Note: the PDK is modified. The flow below ran on ASAP7 with modified .lib files, in which the cells' delays, pin capacitances and power were randomly rescaled. The results are therefore not those of the original ASAP7. The other PDK files (.lef, .gds, wire RC) are unchanged.

==> config.mk <==
export PLATFORM = asap7
export DESIGN_NAME = adc_axis_decimator_flat
export DESIGN_NICKNAME = d
export VERILOG_FILES = /design/src/rtl/adc_axis_pkg.sv /design/src/rtl/adc_axis_if.sv /design/src/rtl/adc_decim_channel.sv /design/src/rtl/adc_axis_decimator.sv /design/src/flat_wrapper.sv
export SDC_FILE = /design/constraint.sdc
export NUM_CORES = 1
export LEC_CHECK = 0
export BC_NLDM_LIB_FILES = /design/modified/asap7sc7p5t_AO_RVT_FF_nldm_211120.lib /design/modified/asap7sc7p5t_INVBUF_RVT_FF_nldm_220122.lib /design/modified/asap7sc7p5t_OA_RVT_FF_nldm_211120.lib /design/modified/asap7sc7p5t_SIMPLE_RVT_FF_nldm_211120.lib /design/modified/asap7sc7p5t_SEQ_RVT_FF_nldm_220123.lib
export BUFFER_PORTS_ARGS = -buffer_cell BUFx2_ASAP7_75t_R
export CORE_UTILIZATION = 45
export CORNER = BC
export CTS_CLUSTER_DIAMETER = 30
export DETAILED_ROUTE_END_ITERATION = 16
export HOLD_SLACK_MARGIN = 3.0
export MAX_ROUTING_LAYER = M5
export PLACE_DENSITY = 0.75
export SYNTH_ARGS = -nofsm -noshare
export SYNTH_HDL_FRONTEND = slang
export SYNTH_HIERARCHICAL = 1
export SYNTH_MINIMUM_KEEP_SIZE = 0
export SYNTH_SLANG_ARGS = --single-unit
export TNS_END_PERCENT = 5
==> constraint.sdc <==
# times in ps, capacitances in fF
create_clock -name aclk -period 430 [get_ports aclk]
set_input_delay 86 -clock aclk [delete_from_list [all_inputs] [get_ports aclk]]
set_output_delay 86 -clock aclk [all_outputs]
set_load 2 [all_outputs]
==> src/rtl/adc_axis_pkg.sv <==
`default_nettype none
// ============================================================================
// Module   : adc_axis_pkg
// Brief    : Shared ADC stream widths, decimation range and helpers.
// Revision : 1.0 - initial release
// ============================================================================
package adc_axis_pkg;

  localparam int c_ADC_WIDTH          = 12;
  localparam int c_AXIS_TDATA_WIDTH   = 32;
  localparam int c_LOG2_DECIM_MIN     = 0;
  localparam int c_LOG2_DECIM_MAX     = 8;
  localparam int c_LOG2_DECIM_DEFAULT = 4;

  // A window of 2**log2_decim full-scale samples fits exactly in this width.
  function automatic int acc_width(input int adc_width, input int log2_decim);
    return adc_width + log2_decim;
  endfunction

endpackage : adc_axis_pkg
`default_nettype wire

==> src/rtl/adc_axis_if.sv <==
`default_nettype none
// ============================================================================
// Module   : adc_axis_if
// Brief    : AXI-Stream tvalid/tready/tdata bundle with master/slave views.
// Revision : 1.0 - initial release
// ============================================================================
interface adc_axis_if
  import adc_axis_pkg::*;
#(
  parameter int TDATA_WIDTH = c_AXIS_TDATA_WIDTH
) ();

  logic                   tvalid;
  logic                   tready;
  logic [TDATA_WIDTH-1:0] tdata;

  modport master (output tvalid, output tdata, input tready);
  modport slave  (input tvalid, input tdata, output tready);

endinterface : adc_axis_if
`default_nettype wire

==> src/rtl/adc_decim_channel.sv <==
`default_nettype none
// ============================================================================
// Module   : adc_decim_channel
// Brief    : One boxcar-decimation lane: accumulator, window counter,
//            AXI-Stream output register and sticky overrun flag.
//            ADC_DECIM_ROUND_EN selects round-half-up with saturation.
// Revision : 1.0 - initial release
// ============================================================================
module adc_decim_channel
  import adc_axis_pkg::*;
#(
  parameter int ADC_WIDTH        = c_ADC_WIDTH,
  parameter int AXIS_TDATA_WIDTH = c_AXIS_TDATA_WIDTH,
  parameter int LOG2_DECIM       = c_LOG2_DECIM_DEFAULT
) (
  input  logic       aclk,
  input  logic       aresetn,
  input  logic       en,
  input  logic       clr_overrun,
  adc_axis_if.slave  s_axis,
  adc_axis_if.master m_axis,
  output logic       overrun
);

  localparam int c_ACC_W = acc_width(ADC_WIDTH, LOG2_DECIM);

  logic                 w_take;
  logic                 w_last;
  logic                 w_load_ok;
  logic [ADC_WIDTH-1:0] w_sample;
  logic [ADC_WIDTH-1:0] w_result;

  logic                 r_tvalid;
  logic [ADC_WIDTH-1:0] r_tdata;
  logic                 r_overrun;

  // The ADC source is free-running and cannot be back-pressured.
  assign s_axis.tready = 1'b1;

  assign w_sample  = ADC_WIDTH'(s_axis.tdata);
  assign w_take    = en & s_axis.tvalid;
  assign w_load_ok = ~r_tvalid | m_axis.tready;

  generate
    if (LOG2_DECIM == 0) begin : g_passthru
      assign w_last   = w_take;
      assign w_result = w_sample;
    end else begin : g_window
      logic [LOG2_DECIM-1:0] r_cnt;
      logic [c_ACC_W-1:0]    r_acc;
      logic [c_ACC_W-1:0]    w_sum;

      assign w_sum  = r_acc + c_ACC_W'(w_sample);
      assign w_last = w_take & (r_cnt == '1);

      always_ff @(posedge aclk or negedge aresetn) begin
        if (!aresetn) begin
          r_cnt <= '0;
          r_acc <= '0;
        end else if (!en) begin
          r_cnt <= '0;
          r_acc <= '0;
        end else if (w_take) begin
          if (w_last) begin
            r_cnt <= '0;
            r_acc <= '0;
          end else begin
            r_cnt <= r_cnt + LOG2_DECIM'(1);
            r_acc <= w_sum;
          end
        end
      end

`ifdef ADC_DECIM_ROUND_EN
      localparam logic [c_ACC_W:0] c_HALF = {{c_ACC_W{1'b0}}, 1'b1} << (LOG2_DECIM - 1);

      logic [c_ACC_W:0]   w_rounded;
      logic [ADC_WIDTH:0] w_quot;

      // One guard bit above the sample width catches any carry from rounding.
      assign w_rounded = {1'b0, w_sum} + c_HALF;
      assign w_quot    = (ADC_WIDTH + 1)'(w_rounded >> LOG2_DECIM);
      assign w_result  = w_quot[ADC_WIDTH] ? {ADC_WIDTH{1'b1}} : w_quot[ADC_WIDTH-1:0];
`else
      assign w_result = ADC_WIDTH'(w_sum >> LOG2_DECIM);
`endif
    end
  endgenerate

  // A result loads only when the slot is empty or is being drained this cycle.
  always_ff @(posedge aclk or negedge aresetn) begin
    if (!aresetn) begin
      r_tvalid  <= 1'b0;
      r_tdata   <= '0;
      r_overrun <= 1'b0;
    end else begin
      if (w_last && w_load_ok) begin
        r_tvalid <= 1'b1;
        r_tdata  <= w_result;
      end else if (r_tvalid && m_axis.tready) begin
        r_tvalid <= 1'b0;
      end

      if (w_last && !w_load_ok) begin
        r_overrun <= 1'b1;
      end else if (clr_overrun) begin
        r_overrun <= 1'b0;
      end
    end
  end

  assign m_axis.tvalid = r_tvalid;
  assign m_axis.tdata  = AXIS_TDATA_WIDTH'(r_tdata);
  assign overrun       = r_overrun;

endmodule : adc_decim_channel
`default_nettype wire

==> src/rtl/adc_axis_decimator.sv <==
`default_nettype none
// ============================================================================
// Module   : adc_axis_decimator
// Brief    : Two independent ADC boxcar decimators feeding AXI-Stream masters.
//            ADC_DECIM_ROUND_EN selects round-half-up with saturation.
// Revision : 1.0 - initial release
// ============================================================================
module adc_axis_decimator
  import adc_axis_pkg::*;
#(
  parameter int ADC_WIDTH        = c_ADC_WIDTH,
  parameter int AXIS_TDATA_WIDTH = c_AXIS_TDATA_WIDTH,
  parameter int LOG2_DECIM       = c_LOG2_DECIM_DEFAULT
) (
  input  logic       aclk,
  input  logic       aresetn,
  input  logic       en,
  input  logic       clr_overrun,
  adc_axis_if.slave  s_axis_a,
  adc_axis_if.slave  s_axis_b,
  adc_axis_if.master m_axis_a,
  adc_axis_if.master m_axis_b,
  output logic [1:0] overrun
);

  logic w_overrun_a;
  logic w_overrun_b;

  adc_decim_channel #(
    .ADC_WIDTH        (ADC_WIDTH),
    .AXIS_TDATA_WIDTH (AXIS_TDATA_WIDTH),
    .LOG2_DECIM       (LOG2_DECIM)
  ) u_chan_a (
    .aclk        (aclk),
    .aresetn     (aresetn),
    .en          (en),
    .clr_overrun (clr_overrun),
    .s_axis      (s_axis_a),
    .m_axis      (m_axis_a),
    .overrun     (w_overrun_a)
  );

  adc_decim_channel #(
    .ADC_WIDTH        (ADC_WIDTH),
    .AXIS_TDATA_WIDTH (AXIS_TDATA_WIDTH),
    .LOG2_DECIM       (LOG2_DECIM)
  ) u_chan_b (
    .aclk        (aclk),
    .aresetn     (aresetn),
    .en          (en),
    .clr_overrun (clr_overrun),
    .s_axis      (s_axis_b),
    .m_axis      (m_axis_b),
    .overrun     (w_overrun_b)
  );

  assign overrun = {w_overrun_b, w_overrun_a};

endmodule : adc_axis_decimator
`default_nettype wire

==> src/flat_wrapper.sv <==
// flat-port wrapper written by rule: the top's interface ports become plain ports
module adc_axis_decimator_flat import adc_axis_pkg::*;
#(
  parameter int ADC_WIDTH        = c_ADC_WIDTH,
  parameter int AXIS_TDATA_WIDTH = c_AXIS_TDATA_WIDTH,
  parameter int LOG2_DECIM       = c_LOG2_DECIM_DEFAULT
)
  (aclk, aresetn, en, clr_overrun, overrun, s_axis_a_tvalid, s_axis_a_tdata, s_axis_a_tready, s_axis_b_tvalid, s_axis_b_tdata, s_axis_b_tready, m_axis_a_tvalid, m_axis_a_tdata, m_axis_a_tready, m_axis_b_tvalid, m_axis_b_tdata, m_axis_b_tready);
  adc_axis_if #(.TDATA_WIDTH(32)) s_axis_a_i ();
  adc_axis_if #(.TDATA_WIDTH(32)) s_axis_b_i ();
  adc_axis_if #(.TDATA_WIDTH(32)) m_axis_a_i ();
  adc_axis_if #(.TDATA_WIDTH(32)) m_axis_b_i ();
  input  logic aclk;
  input  logic aresetn;
  input  logic en;
  input  logic clr_overrun;
  output logic [1:0] overrun;
  input wire logic [$bits(s_axis_a_i.tvalid)-1:0] s_axis_a_tvalid;
  input wire logic [$bits(s_axis_a_i.tdata)-1:0] s_axis_a_tdata;
  output wire logic [$bits(s_axis_a_i.tready)-1:0] s_axis_a_tready;
  input wire logic [$bits(s_axis_b_i.tvalid)-1:0] s_axis_b_tvalid;
  input wire logic [$bits(s_axis_b_i.tdata)-1:0] s_axis_b_tdata;
  output wire logic [$bits(s_axis_b_i.tready)-1:0] s_axis_b_tready;
  output wire logic [$bits(m_axis_a_i.tvalid)-1:0] m_axis_a_tvalid;
  output wire logic [$bits(m_axis_a_i.tdata)-1:0] m_axis_a_tdata;
  input wire logic [$bits(m_axis_a_i.tready)-1:0] m_axis_a_tready;
  output wire logic [$bits(m_axis_b_i.tvalid)-1:0] m_axis_b_tvalid;
  output wire logic [$bits(m_axis_b_i.tdata)-1:0] m_axis_b_tdata;
  input wire logic [$bits(m_axis_b_i.tready)-1:0] m_axis_b_tready;
  assign s_axis_a_i.tvalid = s_axis_a_tvalid;
  assign s_axis_a_i.tdata = s_axis_a_tdata;
  assign s_axis_a_tready = s_axis_a_i.tready;
  assign s_axis_b_i.tvalid = s_axis_b_tvalid;
  assign s_axis_b_i.tdata = s_axis_b_tdata;
  assign s_axis_b_tready = s_axis_b_i.tready;
  assign m_axis_a_tvalid = m_axis_a_i.tvalid;
  assign m_axis_a_tdata = m_axis_a_i.tdata;
  assign m_axis_a_i.tready = m_axis_a_tready;
  assign m_axis_b_tvalid = m_axis_b_i.tvalid;
  assign m_axis_b_tdata = m_axis_b_i.tdata;
  assign m_axis_b_i.tready = m_axis_b_tready;
  adc_axis_decimator #(.ADC_WIDTH(ADC_WIDTH), .AXIS_TDATA_WIDTH(AXIS_TDATA_WIDTH), .LOG2_DECIM(LOG2_DECIM)) u_core (.aclk(aclk), .aresetn(aresetn), .en(en), .clr_overrun(clr_overrun), .s_axis_a(s_axis_a_i), .s_axis_b(s_axis_b_i), .m_axis_a(m_axis_a_i), .m_axis_b(m_axis_b_i), .overrun(overrun));
endmodule
==> asap7_excerpts/config.mk <==
# Excerpt of asap7/config.mk
# A value set with ?= is a default, which the design's own settings replace.
export DONT_USE_CELLS          = *x1p*_ASAP7* *xp*_ASAP7*
export DONT_USE_CELLS          += SDF* ICG*
export IO_PLACER_H             ?= M4
export IO_PLACER_V             ?= M5
export MIN_ROUTING_LAYER       ?= M2
export MIN_CLK_ROUTING_LAYER   ?= M4
export MAX_ROUTING_LAYER       ?= M7
==> asap7_excerpts/tech.lef <==
# Excerpt of asap7/lef/asap7_tech_1x_201209.lef
LAYER M2
  TYPE ROUTING ;
  DIRECTION HORIZONTAL ;
  WIDTH 0.018 ;
  PITCH 0.045 0.036 ;
END M2
LAYER M3
  TYPE ROUTING ;
  DIRECTION VERTICAL ;
  PITCH 0.036 ;
  WIDTH 0.018 ;
END M3
LAYER M4
  TYPE ROUTING ;
  DIRECTION HORIZONTAL ;
  PITCH 0.048 ;
  WIDTH 0.024 ;
END M4
LAYER M5
  TYPE ROUTING ;
  DIRECTION VERTICAL ;
  PITCH 0.048 ;
  WIDTH 0.024 ;
END M5
LAYER M6
  TYPE ROUTING ;
  DIRECTION HORIZONTAL ;
  PITCH 0.064 ;
  WIDTH 0.032 ;
END M6
LAYER M7
  TYPE ROUTING ;
  DIRECTION VERTICAL ;
  PITCH 0.064 ;
  WIDTH 0.032 ;
  TYPE ROUTING ;
  DIRECTION VERTICAL ;
END M7
# Excerpt of asap7/lef/asap7sc7p5t_28_R_1x_220121a.lef
SITE asap7sc7p5t
  CLASS CORE ;
  SIZE 0.054 BY 0.270 ;
END asap7sc7p5t
==> asap7_excerpts/setRC.tcl <==
# Excerpt of asap7/setRC.tcl
# Resistance in kohm and capacitance in fF, per um of wire. Final timing uses extracted values instead.
set_layer_rc -layer M2 -resistance 4.62311E-02 -capacitance 1.84542E-01
set_layer_rc -layer M3 -resistance 3.63251E-02 -capacitance 1.53955E-01
set_layer_rc -layer M4 -resistance 2.03083E-02 -capacitance 1.89434E-01
set_layer_rc -layer M5 -resistance 1.93005E-02 -capacitance 1.71593E-01
set_layer_rc -layer M6 -resistance 1.18619E-02 -capacitance 1.76146E-01
set_layer_rc -layer M7 -resistance 1.25311E-02 -capacitance 1.47030E-01
set_wire_rc -signal -resistance 3.23151E-02 -capacitance 1.73323E-01
set_wire_rc -clock -resistance 5.13971E-02 -capacitance 1.44549E-01
==> asap7_excerpts/modified/cells.lib <==
/* Modified .lib (not the original ASAP7 values) */
/* Excerpt of the modified library that the flow read. It holds, for a selection of cell families,
   the type with the most total area after synthesis of the first run. It also covers part of the
   worst setup path after layout of the first run. Delay tables are given for some arcs of that
   path, cut to the rows and columns near its slews and loads. Of an arc's conditions, only those
   that set its delay on the path are kept. Further tables are examples, with their first few index
   points only. All files have the units and conditions of the first. Other cells, attributes and
   tables are omitted. */
/* /design/modified/asap7sc7p5t_AO_RVT_FF_nldm_211120.lib (modified) */
library (asap7sc7p5t_AO_RVT_FF_nldm_211120) {
  delay_model : table_lookup;
  capacitive_load_unit (1,ff);
  leakage_power_unit : "1pW";
  time_unit : "1ps";
  voltage_unit : "1V";
  nom_voltage : 0.77;
  lu_table_template (delay_template_7x7_x1) {
    variable_1 : input_net_transition;
    variable_2 : total_output_net_capacitance;
  }
  cell (AO21x1_ASAP7_75t_R) {
    area : 0.08748;
    leakage_power () {
      value : 63.9718;
    }
    pin (Y) {
      direction : output;
      function : "(A1 * A2) + (B)";
    }
    pin (A1) {
      direction : input;
      capacitance : 0.868011;
    }
    pin (A2) {
      direction : input;
      capacitance : 0.887842;
    }
    pin (B) {
      direction : input;
      capacitance : 0.888248;
    }
  }
  cell (AO21x2_ASAP7_75t_R) {
    area : 0.10206;
    pin (Y) {
      direction : output;
      function : "(A1 * A2) + (B)";
      timing () {
        related_pin : "A1";
        timing_sense : positive_unate;
        timing_type : combinational;
        cell_fall (delay_template_7x7_x1) {
          index_1 ("20, 40");
          index_2 ("2.88, 5.76, 11.52");
          values ( \
            "25.7208, 30.0375, 37.4625", \
            "31.2715, 35.66, 43.3012" \
          );
        }
      }
    }
    pin (A1) {
      direction : input;
      capacitance : 0.867489;
    }
    pin (A2) {
      direction : input;
      capacitance : 0.889781;
    }
    pin (B) {
      direction : input;
      capacitance : 0.890135;
    }
  }
}
/* /design/modified/asap7sc7p5t_INVBUF_RVT_FF_nldm_220122.lib (modified) */
library (asap7sc7p5t_INVBUF_RVT_FF_nldm_211120) {
  lu_table_template (delay_template_7x7_x1) {
    variable_1 : input_net_transition;
    variable_2 : total_output_net_capacitance;
  }
  power_lut_template (power_template_7x7_x1) {
    variable_1 : input_transition_time;
    variable_2 : total_output_net_capacitance;
  }
  cell (BUFx2_ASAP7_75t_R) {
    area : 0.0729;
    leakage_power () {
      value : 64.3642;
    }
    pin (Y) {
      direction : output;
      function : "A";
      timing () {
        related_pin : "A";
        timing_sense : positive_unate;
        timing_type : combinational;
        cell_rise (delay_template_7x7_x1) {
          index_1 ("5, 10, 20");
          index_2 ("1.44, 2.88, 5.76");
          values ( \
            "11.4214, 13.4798, 17.1297", \
            "12.7938, 14.8469, 18.4991", \
            "15.2259, 17.2662, 20.9091" \
          );
        }
      }
      internal_power () {
        related_pin : "A";
        rise_power (power_template_7x7_x1) {
          index_1 ("5, 10, 20");
          index_2 ("1.44, 2.88");
          values ( \
            "0.259103, 0.270927", \
            "0.251347, 0.261643", \
            "0.244763, 0.251956" \
          );
        }
      }
    }
    pin (A) {
      direction : input;
      capacitance : 0.663598;
    }
  }
  cell (INVx1_ASAP7_75t_R) {
    area : 0.04374;
    leakage_power () {
      value : 29.3546;
    }
    pin (Y) {
      direction : output;
      function : "!A";
      timing () {
        related_pin : "A";
        timing_sense : negative_unate;
        timing_type : combinational;
        cell_fall (delay_template_7x7_x1) {
          index_1 ("20, 40, 80");
          index_2 ("0.72, 1.44, 2.88");
          values ( \
            "6.77167, 9.24578, 13.0666", \
            "8.50943, 11.8452, 17.0118", \
            "10.5616, 15.0377, 21.8591" \
          );
        }
      }
    }
    pin (A) {
      direction : input;
      capacitance : 1.01874;
    }
  }
}
/* /design/modified/asap7sc7p5t_OA_RVT_FF_nldm_211120.lib (modified) */
library (asap7sc7p5t_OA_RVT_FF_nldm_211120) {
  lu_table_template (delay_template_7x7_x1) {
    variable_1 : input_net_transition;
    variable_2 : total_output_net_capacitance;
  }
  cell (OA21x2_ASAP7_75t_R) {
    area : 0.10206;
    pin (Y) {
      direction : output;
      function : "(A1 * B) + (A2 * B)";
      timing () {
        related_pin : "A2";
        timing_sense : positive_unate;
        timing_type : combinational;
        cell_rise (delay_template_7x7_x1) {
          index_1 ("5, 10");
          index_2 ("1.44, 2.88");
          values ( \
            "13.845, 16.1559", \
            "15.0993, 17.4098" \
          );
        }
      }
    }
    pin (A1) {
      direction : input;
      capacitance : 0.69256;
    }
    pin (A2) {
      direction : input;
      capacitance : 0.726309;
    }
    pin (B) {
      direction : input;
      capacitance : 0.71268;
    }
  }
  cell (OAI22x1_ASAP7_75t_R) {
    area : 0.1458;
    leakage_power () {
      value : 94.8616;
    }
    pin (Y) {
      direction : output;
      function : "(!A1 * !A2) + (!B1 * !B2)";
    }
    pin (A1) {
      direction : input;
      capacitance : 1.34136;
    }
    pin (A2) {
      direction : input;
      capacitance : 1.49541;
    }
    pin (B1) {
      direction : input;
      capacitance : 1.23692;
    }
    pin (B2) {
      direction : input;
      capacitance : 1.39917;
    }
  }
}
/* /design/modified/asap7sc7p5t_SIMPLE_RVT_FF_nldm_211120.lib (modified) */
library (asap7sc7p5t_SIMPLE_RVT_FF_nldm_250407) {
  lu_table_template (delay_template_7x7) {
    variable_1 : input_net_transition;
    variable_2 : total_output_net_capacitance;
  }
  power_lut_template (power_template_7x7) {
    variable_1 : input_transition_time;
    variable_2 : total_output_net_capacitance;
  }
  cell (AND2x2_ASAP7_75t_R) {
    area : 0.08748;
    cell_leakage_power : 81.3367;
    leakage_power () {
      value : 81.3367;
    }
    pin (Y) {
      direction : output;
      function : "(A * B)";
      timing () {
        related_pin : "A";
        timing_sense : positive_unate;
        timing_type : combinational;
        cell_fall (delay_template_7x7) {
          index_1 ("5, 10, 20, 40");
          index_2 ("1.44, 2.88");
          values ( \
            "18.1903, 20.9655", \
            "20.2825, 23.0577", \
            "24.3733, 27.1499", \
            "30.8504, 33.7495" \
          );
        }
      }
    }
    pin (A) {
      direction : input;
      capacitance : 0.63339;
    }
    pin (B) {
      direction : input;
      capacitance : 0.646252;
    }
  }
  cell (FAx1_ASAP7_75t_R) {
    area : 0.20412;
    pin (CON) {
      direction : output;
      function : "(!A * !B) + (!A * !CI) + (!B * !CI)";
      timing () {
        related_pin : "CI";
        timing_sense : negative_unate;
        timing_type : combinational;
        when : "(!A * B)";
        cell_rise (delay_template_7x7) {
          index_1 ("10, 20");
          index_2 ("1.44, 2.88, 5.76");
          values ( \
            "21.2525, 29.8694, 46.8", \
            "24.715, 33.3409, 50.3333" \
          );
        }
      }
    }
    pin (SN) {
      direction : output;
      function : "(A * B * !CI) + (A * !B * CI) + (!A * B * CI) + (!A * !B * !CI)";
    }
    pin (A) {
      direction : input;
      capacitance : 2.59497;
    }
    pin (B) {
      direction : input;
      capacitance : 2.84731;
    }
    pin (CI) {
      direction : input;
      capacitance : 2.09714;
    }
  }
  cell (MAJx2_ASAP7_75t_R) {
    area : 0.13122;
    cell_leakage_power : 92.6681;
    leakage_power () {
      value : 92.6681;
    }
    pin (Y) {
      direction : output;
      function : "(A * B) + (A * C) + (B * C)";
    }
    pin (A) {
      direction : input;
      capacitance : 0.838313;
    }
    pin (B) {
      direction : input;
      capacitance : 1.58839;
    }
    pin (C) {
      direction : input;
      capacitance : 1.36787;
    }
  }
  cell (NAND2x1_ASAP7_75t_R) {
    area : 0.08748;
    cell_leakage_power : 67.9112;
    leakage_power () {
      value : 67.9112;
    }
    pin (Y) {
      direction : output;
      function : "(!A) + (!B)";
      timing () {
        related_pin : "A";
        timing_sense : negative_unate;
        timing_type : combinational;
        cell_rise (delay_template_7x7) {
          index_1 ("5, 10");
          index_2 ("0.72, 1.44, 2.88");
          values ( \
            "11.6324, 14.6358, 20.474", \
            "14.091, 17.1123, 22.9902" \
          );
        }
      }
    }
    pin (A) {
      direction : input;
      capacitance : 1.51057;
    }
    pin (B) {
      direction : input;
      capacitance : 1.51277;
    }
  }
  cell (NOR3x1_ASAP7_75t_R) {
    area : 0.16038;
    cell_leakage_power : 33.4558;
    leakage_power () {
      value : 33.4558;
    }
    pin (Y) {
      direction : output;
      function : "(!A * !B * !C)";
      timing () {
        related_pin : "A";
        timing_sense : negative_unate;
        timing_type : combinational;
        cell_rise (delay_template_7x7) {
          index_1 ("5, 10");
          index_2 ("0.72, 1.44");
          values ( \
            "8.05539, 10.5338", \
            "9.69143, 12.2031" \
          );
        }
      }
    }
    pin (A) {
      direction : input;
      capacitance : 2.18155;
    }
    pin (B) {
      direction : input;
      capacitance : 2.12266;
    }
    pin (C) {
      direction : input;
      capacitance : 2.06294;
    }
  }
  cell (OR3x1_ASAP7_75t_R) {
    area : 0.08748;
    cell_leakage_power : 37.1314;
    leakage_power () {
      value : 37.1314;
    }
    pin (Y) {
      direction : output;
      function : "(A) + (B) + (C)";
      timing () {
        related_pin : "A";
        timing_sense : positive_unate;
        timing_type : combinational;
        cell_rise (delay_template_7x7) {
          index_1 ("5, 10");
          index_2 ("0.72, 1.44");
          values ( \
            "8.98698, 10.8595", \
            "10.253, 12.1279" \
          );
        }
      }
    }
    pin (A) {
      direction : input;
      capacitance : 0.732138;
    }
    pin (B) {
      direction : input;
      capacitance : 0.686769;
    }
    pin (C) {
      direction : input;
      capacitance : 0.72382;
    }
  }
  cell (TIEHIx1_ASAP7_75t_R) {
    area : 0.04374;
    cell_leakage_power : 0.510259;
    leakage_power () {
      value : 0.510259;
    }
    pin (H) {
      direction : output;
      function : "1";
    }
  }
  cell (XNOR2x2_ASAP7_75t_R) {
    area : 0.16038;
    cell_leakage_power : 152.821;
    leakage_power () {
      value : 152.821;
    }
    pin (Y) {
      direction : output;
      function : "(A * B) + (!A * !B)";
      timing () {
        related_pin : "B";
        timing_sense : non_unate;
        timing_type : combinational;
        cell_rise (delay_template_7x7) {
          index_1 ("10, 20, 40");
          index_2 ("1.44, 2.88");
          values ( \
            "22.183, 24.4944", \
            "24.8699, 27.1799", \
            "28.5437, 30.856" \
          );
        }
      }
      internal_power () {
        related_pin : "B";
        rise_power (power_template_7x7) {
          index_1 ("5, 10");
          index_2 ("1.44, 2.88, 5.76");
          values ( \
            "1.37095, 1.39258, 1.41094", \
            "1.35785, 1.37819, 1.39768" \
          );
        }
      }
    }
    pin (A) {
      direction : input;
      capacitance : 1.37444;
    }
    pin (B) {
      direction : input;
      capacitance : 1.28821;
    }
  }
}
/* /design/modified/asap7sc7p5t_SEQ_RVT_FF_nldm_220123.lib (modified) */
library (asap7sc7p5t_SEQ_RVT_FF_nldm_220123) {
  lu_table_template (delay_template_7x7) {
    variable_1 : input_net_transition;
    variable_2 : total_output_net_capacitance;
  }
  power_lut_template (passive_power_template_7x1) {
    variable_1 : input_transition_time;
  }
  cell (DFFASRHQNx1_ASAP7_75t_R) {
    area : 0.37908;
    leakage_power () {
      value : 127.75;
    }
    pin (QN) {
      direction : output;
      function : "IQN";
      timing () {
        related_pin : "CLK";
        timing_sense : non_unate;
        timing_type : rising_edge;
        cell_rise (delay_template_7x7) {
          index_1 ("10, 20");
          index_2 ("0.72, 1.44, 2.88");
          values ( \
            "57.6885, 63.0015, 71.7501", \
            "61.7502, 67.0638, 75.8117" \
          );
        }
      }
    }
    pin (CLK) {
      direction : input;
      capacitance : 0.669192;
      internal_power () {
        when : "(!D * !RESETN * !SETN * !QN)";
        rise_power (passive_power_template_7x1) {
          index_1 ("5, 10");
          values ( \
            "0.257565, 0.253838" \
          );
        }
      }
    }
    pin (D) {
      direction : input;
      capacitance : 0.829161;
    }
    pin (RESETN) {
      direction : input;
      capacitance : 1.06787;
    }
    pin (SETN) {
      direction : input;
      capacitance : 1.54873;
    }
    ff (IQN,IQNN) {
      clear : "!SETN";
      clocked_on : "CLK";
      next_state : "!D";
      preset : "!RESETN";
    }
  }
}
The following results are with the modified .lib, not the original.
### Cells and area after synthesis of the first run, for the excerpt's cell types

Cells by type:

| library cell | count | total area (sq um) |
|---|---|---|
| DFFASRHQNx1 | 68 | 25.777 |
| XNOR2x2 | 36 | 5.774 |
| BUFx2 | 60 | 4.374 |
| AND2x2 | 40 | 3.499 |
| INVx1 | 66 | 2.887 |
| OAI22x1 | 18 | 2.624 |
| AO21x1 | 28 | 2.449 |
| OR3x1 | 22 | 1.925 |
| OA21x2 | 18 | 1.837 |
| NAND2x1 | 20 | 1.750 |
| MAJx2 | 10 | 1.312 |
| NOR3x1 | 6 | 0.962 |
| AO21x2 | 4 | 0.408 |
| FAx1 | 2 | 0.408 |
| TIEHIx1 | 2 | 0.087 |
| types not in the excerpt (26) | 144 | 17.379 |
| all cells | 544 | 73.454 |

### Cell delays on the worst setup path of the routed design of the first run

Loads are pin plus wire capacitance. Wire resistance can move a delay away from a plain table lookup.

| launch | value |
|---|---|
| path type | reg-to-reg |
| clock arrival at the launching flip-flop | 42.3 ps |

Arc by arc:

| library cell | arc | edges | input wire delay (ps) | slew at the input (ps) | fanout | output load (fF) | cell delay (ps) |
|---|---|---|---|---|---|---|---|
| DFFASRHQNx1 | CLK -> QN | rise -> rise | 0.0 | 16.8 | 2 | 1.91 | 68.6 |
| INVx1 | A -> Y | rise -> fall | 0.1 | 32.3 | 3 | 2.71 | 14.8 |
| AND2x2 | A -> Y | fall -> fall | 0.2 | 19.1 | 1 | 2.26 | 25.5 |
| FAx1 | CI -> CON | fall -> rise | 0.2 | 11.7 | 2 | 2.56 | 28.5 |
| INVx1 | A -> Y | rise -> fall | 0.2 | 50.2 | 1 | 1.42 | 12.5 |
| MAJx2 | C -> Y | fall -> fall | 0.1 | 15.9 | 1 | 1.50 | 25.3 |
| MAJx2 | C -> Y | fall -> fall | 0.1 | 10.6 | 3 | 3.26 | 27.1 |
| AO21x1 | A1 -> Y | fall -> fall | 0.3 | 15.5 | 3 | 4.01 | 26.8 |
| AO21x2 | A1 -> Y | fall -> fall | 1.2 | 25.7 | 5 | 6.73 | 32.5 |
| XNOR2x2 | B -> Y | fall -> rise | 1.1 | 23.4 | 1 | 1.00 | 24.8 |
| OA21x2 | A2 -> Y | rise -> rise | 0.1 | 8.8 | 1 | 0.98 | 14.0 |

| at the end point | value |
|---|---|
| data arrival time | 346.2 ps |
| required time | 453.6 ps |
| setup slack | 107.4 ps |

The following results are with the modified .lib, not the original.
==> results_dict.tcl, run 1 <==
set metrics [dict create \
    cts_sinks 68 \
    worst-path-stages 10 \
    gp_congestion 0.643 \
    synth_xor_xnor_area_share_pct 10.1 \
    reg2reg_depth 10 \
    status "completed" \
    die_h_um 14.8 \
    hp-start "clr_overrun" \
    ff2ff_setup_slack_ps 107 \
    crit_family "adder cells" \
    synthToLayoutAreaGrowth_pct 12.1 \
    ctsResizeCount 0 \
    cts_made_buffers 9 \
    die_area_um2 218 \
    timing.final.hold_violations 0 \
    cp_num_buf_inv 2 \
    worst_pin_slew_ps 181 \
    skew_ps 3.14 \
    overflow 0 \
    route.detailed.drc 0 \
    grt_pass1_wl_mm 2.21 \
    clock_path_buffers 2 \
    synth_fa_ha_area_share_pct 2.34 \
    relSlewSlack_pct 43.5 \
    finalWorstPathRequiredPeriod_ps 323 \
    fillers 810 \
    cp_cell_sequence "INVx1 -> AND2x2 -> FAx1 -> INVx1 -> MAJx2 -> MAJx2 -> AO21x1 -> AO21x2 -> XNOR2x2 -> OA21x2" \
    grt_pass1_vias 4837 \
    worstPathArrival_ps 346 \
    r2r_start "u_core/u_chan_a/g_window.r_acc[0]" \
    htree_num_levels 3 \
    ios 142 \
    synth_comb_area_leader "compound AO/OA/AOI/OAI gates" \
    cpPeakStageDelay_ps 69 \
    worstHoldPathType "input port to register" \
    fp.coreArea_um2 162 \
    holdPathStages 2 \
    r2r_end "u_core/u_chan_a/r_tdata[8]" \
    p_leak_uw 0.0353 \
    drt_iter0_drc 158 \
    seq_area_um2 25.8 \
    cts-root-buf "BUFx4" \
    multi_input_area_um2 40.1 \
    grt_max_degree 38 \
    cts_hold_buf 0 \
    layout-drive-gt1-share_pct 35.0 \
    ant_nets 0 \
    row_count 47 \
    io_buffers 59 \
    total_power_uw 677 \
    rsz0062_at_grt "no" \
    clk_pin_slew_ps 17 \
    grt_use_total_pct 10.1 \
    ys_seq_area_share_pct 35.1 \
    synth_async_sr_flop_share_pct 100 \
    first_pass_iters 4 \
    avgViaCountPerCell 6.63 \
    num_vias 5035 \
    ys_types 41 \
    pre_cts_slack_ps 94.0 \
    cts_setup_buffers 0 \
    fmax_mhz 3100 \
    clock_latency_ps 43 \
    end_kind "register" \
    initial_utilization_pct 45.4 \
    avgSynthCellArea_um2 0.135 \
    die_x_um 14.8 \
    wl_per_cell_um 1.78 \
    setup_slack_ps 107 \
    powerDensity_mw_per_mm2 8220 \
    diodes 0 \
    ys_warn_count 35 \
    crit_path_start_kind "register" \
    timing.hold.ws_ps 40.1 \
    synth_simple_gate_area_share_pct 19.5 \
    maxCapViolCount 0 \
    ys_ff_latch 68 \
    hold_end "u_core/u_chan_b/overrun" \
    criticalPathCategory "register to register" \
    synth_compound_area_share_pct 22.7 \
    hpwl_mm 1.05 \
    wirelength_mm 1.35 \
    cts_tree "built" \
    fin_tns_setup_ps 0 \
    final_common_cell "TIEHIx1" \
    ys.flop_type "DFFASRHQNx1" \
    setup_viol 0 \
    cp_max_fo 5 \
    synth_area_um2 73.5 \
    mostFrequentLayoutCells "TIEHIx1 (70), DFFASRHQNx1 (68), INVx1 (66), BUFx2 (59)" \
    vdd_ir_drop_max_mv 2.46 \
    nets 736 \
    cp.required_ps 454 \
    finalCritPeriodShare_pct 75.0 \
    syn-instance-count 544 \
    crit_slowest_cell "DFFASRHQNx1" \
    slew_viol_final 0 \
]
## per-layer routing
layer / share of wire, % / vias to the layer above / GRT usage [%] / wire [um]
M2: 38 / 2763 / 17.5 / 514
M4: 9.7 / 66 / 2.42 / 131
M1: - / 1917 / - / -
M7: 0 / - / - / 0
M5: 5.8 / 0 / 3.34 / 78
M3: 46 / 289 / 15.0 / 628
M6: 0 / 0 / - / 0
## cell type report
cell class	count	area share [%]
Clock buffer	12	1.52
Clock inverter	2	0.159
Inverter	68	3.65
Multi-Input combinational cell	344	48.7
Sequential cell	68	31.3
Tap cell	94	3.33
Tie cell	110	5.84
Timing Repair Buffer	61	5.44
## cells in the mapped netlist, types with 6 or more instances
master,instances,area (um2)
NOR2x1,8,0.700
OA211x2,10,1.17
OR2x2,12,1.05
XNOR2x2,36,5.77
MAJx2,10,1.31
BUFx2,60,4.37
INVx1,66,2.89
OAI22x1,18,2.62
XOR2x2,6,0.962
OA21x2,18,1.84
OAI21x1,14,1.63
OR3x1,22,1.92
NAND2x1,20,1.75
AO22x1,8,1.05
AO21x1,28,2.45
AND3x1,24,2.10
AND2x2,40,3.50
AO32x1,10,1.17
AOI21x1,10,1.17
NOR3x1,6,0.962
DFFASRHQNx1,68,25.8
## sequential cells by signal, summed over array words and instances (netlist names)
| signal | cells |
|---|---|
| u_core/u_chan_a/g_window.r_acc | 16 |
| u_core/u_chan_a/g_window.r_cnt | 4 |
| u_core/u_chan_a/m_axis.tvalid | 1 |
| u_core/u_chan_a/overrun | 1 |
| u_core/u_chan_a/r_tdata | 12 |
| u_core/u_chan_b/g_window.r_acc | 16 |
| u_core/u_chan_b/g_window.r_cnt | 4 |
| u_core/u_chan_b/m_axis.tvalid | 1 |
| u_core/u_chan_b/overrun | 1 |
| u_core/u_chan_b/r_tdata | 12 |
## through the flow
step | instances | util [%] | cell area, um2
floorplan | 650 | - | 78.1
global placement | 745 | 50.0 | 80.9
detailed placement | 745 | 50.0 | 80.9
CTS | 759 | 50.9 | 82.3
global route | 759 | 50.9 | 82.3
finish | 759 | 50.9 | 82.3
## cells by family (layout without fill, tap and decap cells)
family          count (synthesis)  count (layout)
simple gates                  150             150
xor+xnor                       46              46
compound gates                136             136
other cells                     4             110
buf+inv                       128             143
flops                          68              68
fa+ha+maj                      12              12
## where the power goes
group          switching [uW]  internal, uW  leakage (uW)
registers                29.4           136       0.00475
logic                     190           142        0.0298
clock network             101          78.7      0.000765
## worst max-delay path by stage
stage | startpoint | end | slack (ps)
6_report | u_core/u_chan_a/g_window.r_acc[0] | u_core/u_chan_a/r_tdata[8] | 107
5_1_grt | u_core/u_chan_a/g_window.r_acc[0] | u_core/u_chan_a/r_tdata[8] | 99
4_1_cts | u_core/u_chan_a/g_window.r_acc[0] | u_core/u_chan_a/r_tdata[8] | 109
3_5_place_dp | s_axis_a_tdata[0] | u_core/u_chan_a/r_tdata[8] | 94
3_3_place_gp | s_axis_b_tdata[0] | u_core/u_chan_b/r_tdata[8] | 96
2_1_floorplan | s_axis_a_tdata[0] | u_core/u_chan_a/r_tdata[8] | 125
## worst reg2reg max path: stages (launching register included)
cell         delay [ps]
DFFASRHQNx1          69
INVx1                15
AND2x2               26
FAx1                 29
INVx1                13
MAJx2                25
MAJx2                27
AO21x1               27
AO21x2               34
XNOR2x2              26
OA21x2               14
Power figures use the tool's default switching activity.
==> run 2, diff against run 1 <==
==> constraint.sdc (replaced) <==
# times in ps, capacitances in fF
create_clock -name aclk -period 320 [get_ports aclk]
set_input_delay 64 -clock aclk [delete_from_list [all_inputs] [get_ports aclk]]
set_output_delay 64 -clock aclk [all_outputs]
set_load 2 [all_outputs]
The following results are with the modified .lib, not the original.
==> results_dict.tcl, run 2 (synthesis gave the netlist of run 1 again) <==
set metrics [dict create \
    status "completed" \
    timing.final.hold_violations 0 \
    hpwl_mm 1.08 \
    powerDensity_mw_per_mm2 11000 \
    maxCapViolCount 0 \
    fin_tns_setup_ps 0 \
    end_kind "register" \
    cts_tree "built" \
    diodes 0 \
    synthToLayoutAreaGrowth_pct 14.4 \
    avgViaCountPerCell 6.59 \
    mostFrequentLayoutCells "TIEHIx1 (70), DFFASRHQNx1 (68), INVx1 (66), BUFx2 (59)" \
    grt_pass1_wl_mm 2.23 \
    route.m3.wl_um 642 \
    slew_viol_final 0 \
    wirelength_mm 1.37 \
    layout-drive-gt1-share_pct 37.0 \
    gp_congestion 0.640 \
    cp.required_ps 343 \
    pre_cts_slack_ps 8.01 \
    die_h_um 14.8 \
    htree_num_levels 3 \
    cts_sinks 68 \
    setup_slack_ps 7.18 \
    clock_path_buffers 2 \
    route.detailed.drc 0 \
    wl_m2_um 531 \
    grt_pass1_vias 4855 \
    worstPathArrival_ps 336 \
    initial_utilization_pct 45.4 \
    num_vias 5125 \
    place_area_um2 82.6 \
    swShare_pct 47.2 \
    nets 755 \
    ant_nets 0 \
    cts_made_buffers 9 \
    clk_pin_slew_ps 18 \
    combPwrFrac_pct 50.6 \
    finalCritPeriodShare_pct 97.8 \
    crit_slowest_cell "DFFASRHQNx1" \
    reg.largest.list "u_core/u_chan_a/g_window.r_acc (16), u_core/u_chan_b/g_window.r_acc (16)" \
    p_sw_uw 437 \
    reg2reg_depth 10 \
    grt_max_degree 37 \
    final_common_cell "TIEHIx1" \
    grt_use_total_pct 10.2 \
    cp_cell_sequence "INVx1 -> AND2x2 -> FAx1 -> INVx1 -> MAJx2 -> MAJx2 -> AO21x2 -> AO21x2 -> XNOR2x2 -> OA21x2" \
    timing.hold.ws_ps 17.1 \
    cp_max_fo 5 \
    fmax_mhz 3200 \
    setup_viol 0 \
    ios 142 \
    wl_per_cell_um 1.76 \
    skew_ps 3.97 \
    drt_iter0_drc 113 \
    first_pass_iters 3 \
    intPower_uw 490 \
    cts-root-buf "BUFx4" \
    relSlewSlack_pct 52.1 \
    m4_length_um 130 \
    die_x_um 14.8 \
    final_area_um2 84.1 \
    overflow 0 \
    ff2ff_setup_slack_ps 7 \
    die_area_um2 218 \
    p_clk_share_pct 26.2 \
    total_power_uw 927 \
    cts_hold_buf 0 \
    row_count 47 \
    worst_pin_slew_ps 153 \
    holdPathStages 2 \
    cpPeakStageDelay_ps 69 \
    routed.top_layer "M5" \
    vdd_ir_drop_max_mv 2.94 \
    io_buffers 59 \
    finalWorstPathRequiredPeriod_ps 313 \
    p_seq_share_pct 23.2 \
    criticalPathCategory "register to register" \
    p_leak_uw 0.0368 \
    worstHoldPathType "input port to register" \
    clock_latency_ps 44 \
    fillers 830 \
    crit_path_start_kind "register" \
    fp.coreArea_um2 162 \
]
[run 2: cell types whose count changed in the layout (fill, tap and decap cells not counted), sizes merged]
cell / change
BUF: +19
[run 2: final timing paths]
| check | startpoint | to |
|---|---|---|
| min in group asynchronous | aresetn | u_core/u_chan_a/r_tdata[3] |
| max in group asynchronous | aresetn | u_core/u_chan_b/r_tdata[8] |
| worst min-delay path | clr_overrun | u_core/u_chan_b/overrun |
| worst max register to register | u_core/u_chan_a/g_window.r_acc[0] | u_core/u_chan_a/r_tdata[8] |
| worst min register to register | u_core/u_chan_b/overrun | u_core/u_chan_b/overrun |
| worst max-delay path | u_core/u_chan_a/g_window.r_acc[0] | u_core/u_chan_a/r_tdata[8] |
[run 2: worst max-delay path: cells and delay by family (launching register included)]
family / cells / cell delay (ps)
XOR/XNOR: 1 / 25
buffers and inverters: 2 / 24
adder cells (fa/ha/maj): 3 / 81
AND/OR/NAND/NOR: 1 / 24
flip-flops: 1 / 69
AO/OA/AOI/OAI: 3 / 67
[run 2: per-layer routing]
layer  GRT usage (%)  vias to the layer above
M7                 -                        -
M6                 -                        0
M5              2.75                        0
M4              2.31                       63
M3              15.0                      305
M2              18.5                     2802
M1                 -                     1955
[run 2: power by group through the flow]
stage / registers [uW] / logic [uW] / clock network (uW)
2_1_floorplan: 223 / 405 / 0
3_3_place_gp: 219 / 461 / 0
3_5_place_dp: 220 / 466 / 0
4_1_cts: 215 / 467 / 246
5_1_grt: 217 / 487 / 255
6_report: 215 / 469 / 243
[run 2: repair_timing]
action / CTS / global route
gates resized for setup: 0 / 1
endpoints found under the setup margin: 0 / 2
setup buffers: 0 / 1
[run 2: per-stage QoR]
stage,instances,utilization (%)
finish,778,52.0
global route,778,52.0
CTS,777,51.9
detailed placement,763,51.1
global placement,763,51.1
floorplan,650,-
[run 2: area by class of cell]
type                    count  area (um2)  share of cell area (%)
clock buffers              12        1.27                    1.51
clock inverters             2       0.117                   0.139
inverters                  68        3.00                    3.57
multi-input cells         344        40.1                    47.8
flip-flops and latches     68        25.8                    30.7
well taps                  94        2.74                    3.26
tie cells                 110        4.81                    5.72
repair buffers             80        6.20                    7.37
==> run 3, diff against run 2 <==
--- a/config.mk
+++ b/config.mk
@@ -12,7 +12,6 @@
 export CTS_CLUSTER_DIAMETER = 30
 export DETAILED_ROUTE_END_ITERATION = 16
 export HOLD_SLACK_MARGIN = 3.0
-export MAX_ROUTING_LAYER = M5
 export PLACE_DENSITY = 0.75
 export SYNTH_ARGS = -nofsm -noshare
 export SYNTH_HDL_FRONTEND = slang
The following results are with the modified .lib, not the original.
==> results_dict.tcl, run 3 (synthesis gave the netlist of run 1 again) <==
set metrics [dict create \
    final_common_cell "TIEHIx1" \
    final_cells 779 \
    diodes 0 \
    status "completed" \
    finalWorstPathRequiredPeriod_ps 313 \
    wl_m2_um 510 \
    grt_max_degree 36 \
    slew_viol_final 0 \
    intPower_uw 563 \
    setup_viol 0 \
    grt_pass1_vias 4921 \
    p_clk_share_pct 32.8 \
    skew_ps 3.38 \
    final_core_util_pct 52.4 \
    clock_latency_ps 44 \
    end_kind "register" \
    finalCritPeriodShare_pct 97.9 \
    clk_pin_slew_ps 19 \
    m4_length_um 137 \
    die_area_um2 218 \
    htree_num_levels 3 \
    vdd_ir_drop_max_mv 4.47 \
    nets 754 \
    die_h_um 14.8 \
    cts-root-buf "BUFx4" \
    row_count 47 \
    route.m3.wl_um 659 \
    p_leak_uw 0.0373 \
    endpoint "u_core/u_chan_a/r_tdata[8]" \
    reg2reg_depth 10 \
    die_x_um 14.8 \
    swShare_pct 44.7 \
    route.detailed.drc 0 \
    grt_use_total_pct 7.82 \
    crit_path_start_kind "register" \
    initial_utilization_pct 45.4 \
    gp_congestion 0.576 \
    worstHoldPathType "input port to register" \
    powerDensity_mw_per_mm2 12000 \
    worst_pin_slew_ps 144 \
    mostFrequentLayoutCells "TIEHIx1 (70), DFFASRHQNx1 (68), INVx1 (66), BUFx2 (59)" \
    synthToLayoutAreaGrowth_pct 15.3 \
    fin_tns_setup_ps 0 \
    layout-drive-gt1-share_pct 37.1 \
    timing.hold.ws_ps 16.5 \
    ff2ff_setup_slack_ps 7 \
    worstPathArrival_ps 338 \
    criticalPathCategory "register to register" \
    avgViaCountPerCell 6.66 \
    startpoint "u_core/u_chan_a/g_window.r_acc[0]" \
    first_pass_iters 4 \
    cts_hold_buf 0 \
    r2r_start "u_core/u_chan_a/g_window.r_acc[0]" \
    p_seq_share_pct 21.2 \
    clock_path_buffers 2 \
    timing.final.hold_violations 0 \
    r2r_end "u_core/u_chan_a/r_tdata[8]" \
    hpwl_mm 1.09 \
    ios 142 \
    reg.largest.list "u_core/u_chan_a/g_window.r_acc (16), u_core/u_chan_b/g_window.r_acc (16)" \
    cts_sinks 68 \
    num_vias 5186 \
    fp.coreArea_um2 162 \
    cts_tree "built" \
    relSlewSlack_pct 55.0 \
    cts_made_buffers 9 \
    wl_per_cell_um 1.77 \
    combPwrFrac_pct 46.0 \
    fillers 847 \
    cp_max_fo 5 \
    io_buffers 59 \
    cp.required_ps 345 \
    drt_iter0_drc 127 \
    maxCapViolCount 0 \
    p_sw_uw 455 \
    place_inst 763 \
    wirelength_mm 1.38 \
    grt_pass1_wl_mm 2.22 \
    ant_nets 0 \
    fmax_mhz 3190 \
    overflow 0 \
    rsz0062_at_grt "no" \
]
## run 3: changes by cell type in the layout (fill, tap and decap cells not counted)
cell / previous run / this run
BUFx3: 20 / 19
INVx2: 4 / 6
BUFx4f: 3 / 0
INVx4: 0 / 1
BUFx24: 0 / 2
## run 3: what timing repair did
action	in CTS	in global routing
gates resized for setup	0	1
setup buffers	0	0
endpoints found under the setup margin	0	1
## run 3: metal layers
metal / part of all wire (%) / GRT usage [%] / vias up
M1: - / - / 1957
M2: 37 / 17.6 / 2853
M3: 48 / 15.5 / 309
M4: 10 / 2.18 / 67
M5: 4.9 / 3.02 / 0
M6: 0 / 0 / 0
M7: 0 / 0 / -
## run 3: power groups by stage
stage	sequential (uW)	clock [uW]	combinational (uW)
global route	217	344	485
detailed placement	220	0	465
floorplan	223	0	405
CTS	215	336	466
global placement	219	0	461
finish	215	333	468
## run 3: critical path, stage by stage, from the launching register on
cell and delay [ps]:
DFFASRHQNx1 69, INVx1 11, AND2x2 24, FAx1 29, INVx1 12, MAJx2 25
MAJx2 28, AO21x2 26, AO21x2 28, XNOR2x2 25, OA21x2 14
## run 3: how the worst min path moves through the flow
stage	startpoint	end	slack [ps]	depth (start not counted)
2_1_floorplan	aresetn	u_core/u_chan_a/g_window.r_acc[0]	39	0
3_3_place_gp	u_core/u_chan_a/overrun	u_core/u_chan_a/overrun	57	1
3_5_place_dp	u_core/u_chan_b/overrun	u_core/u_chan_b/overrun	59	1
4_1_cts	clr_overrun	u_core/u_chan_b/overrun	16	2
5_1_grt	clr_overrun	u_core/u_chan_b/overrun	15	2
6_report	clr_overrun	u_core/u_chan_b/overrun	16	2
## run 3: per-stage QoR
stage | total power [uW] | setup WS, ps | instance area, um2
final | 1020 | 6.81 | 84.7
after detailed placement | 685 | 10.5 | 82.6
after global routing | 1050 | 1.60 | 84.7
after CTS | 1020 | 6.22 | 84.7
after global placement | 680 | 11.2 | 82.6
after floorplan | 628 | 18.8 | 78.1
## run 3: layout make-up
class / instances / area, um2 / share of cell area, %
clock buffers: 11 / 1.79 / 2.12
tie cells: 110 / 4.81 / 5.68
flip-flops and latches: 68 / 25.8 / 30.4
repair buffers: 79 / 6.11 / 7.21
well taps: 94 / 2.74 / 3.24
multi-input cells: 344 / 40.1 / 47.4
clock inverters: 5 / 0.321 / 0.379
inverters: 68 / 3.00 / 3.55
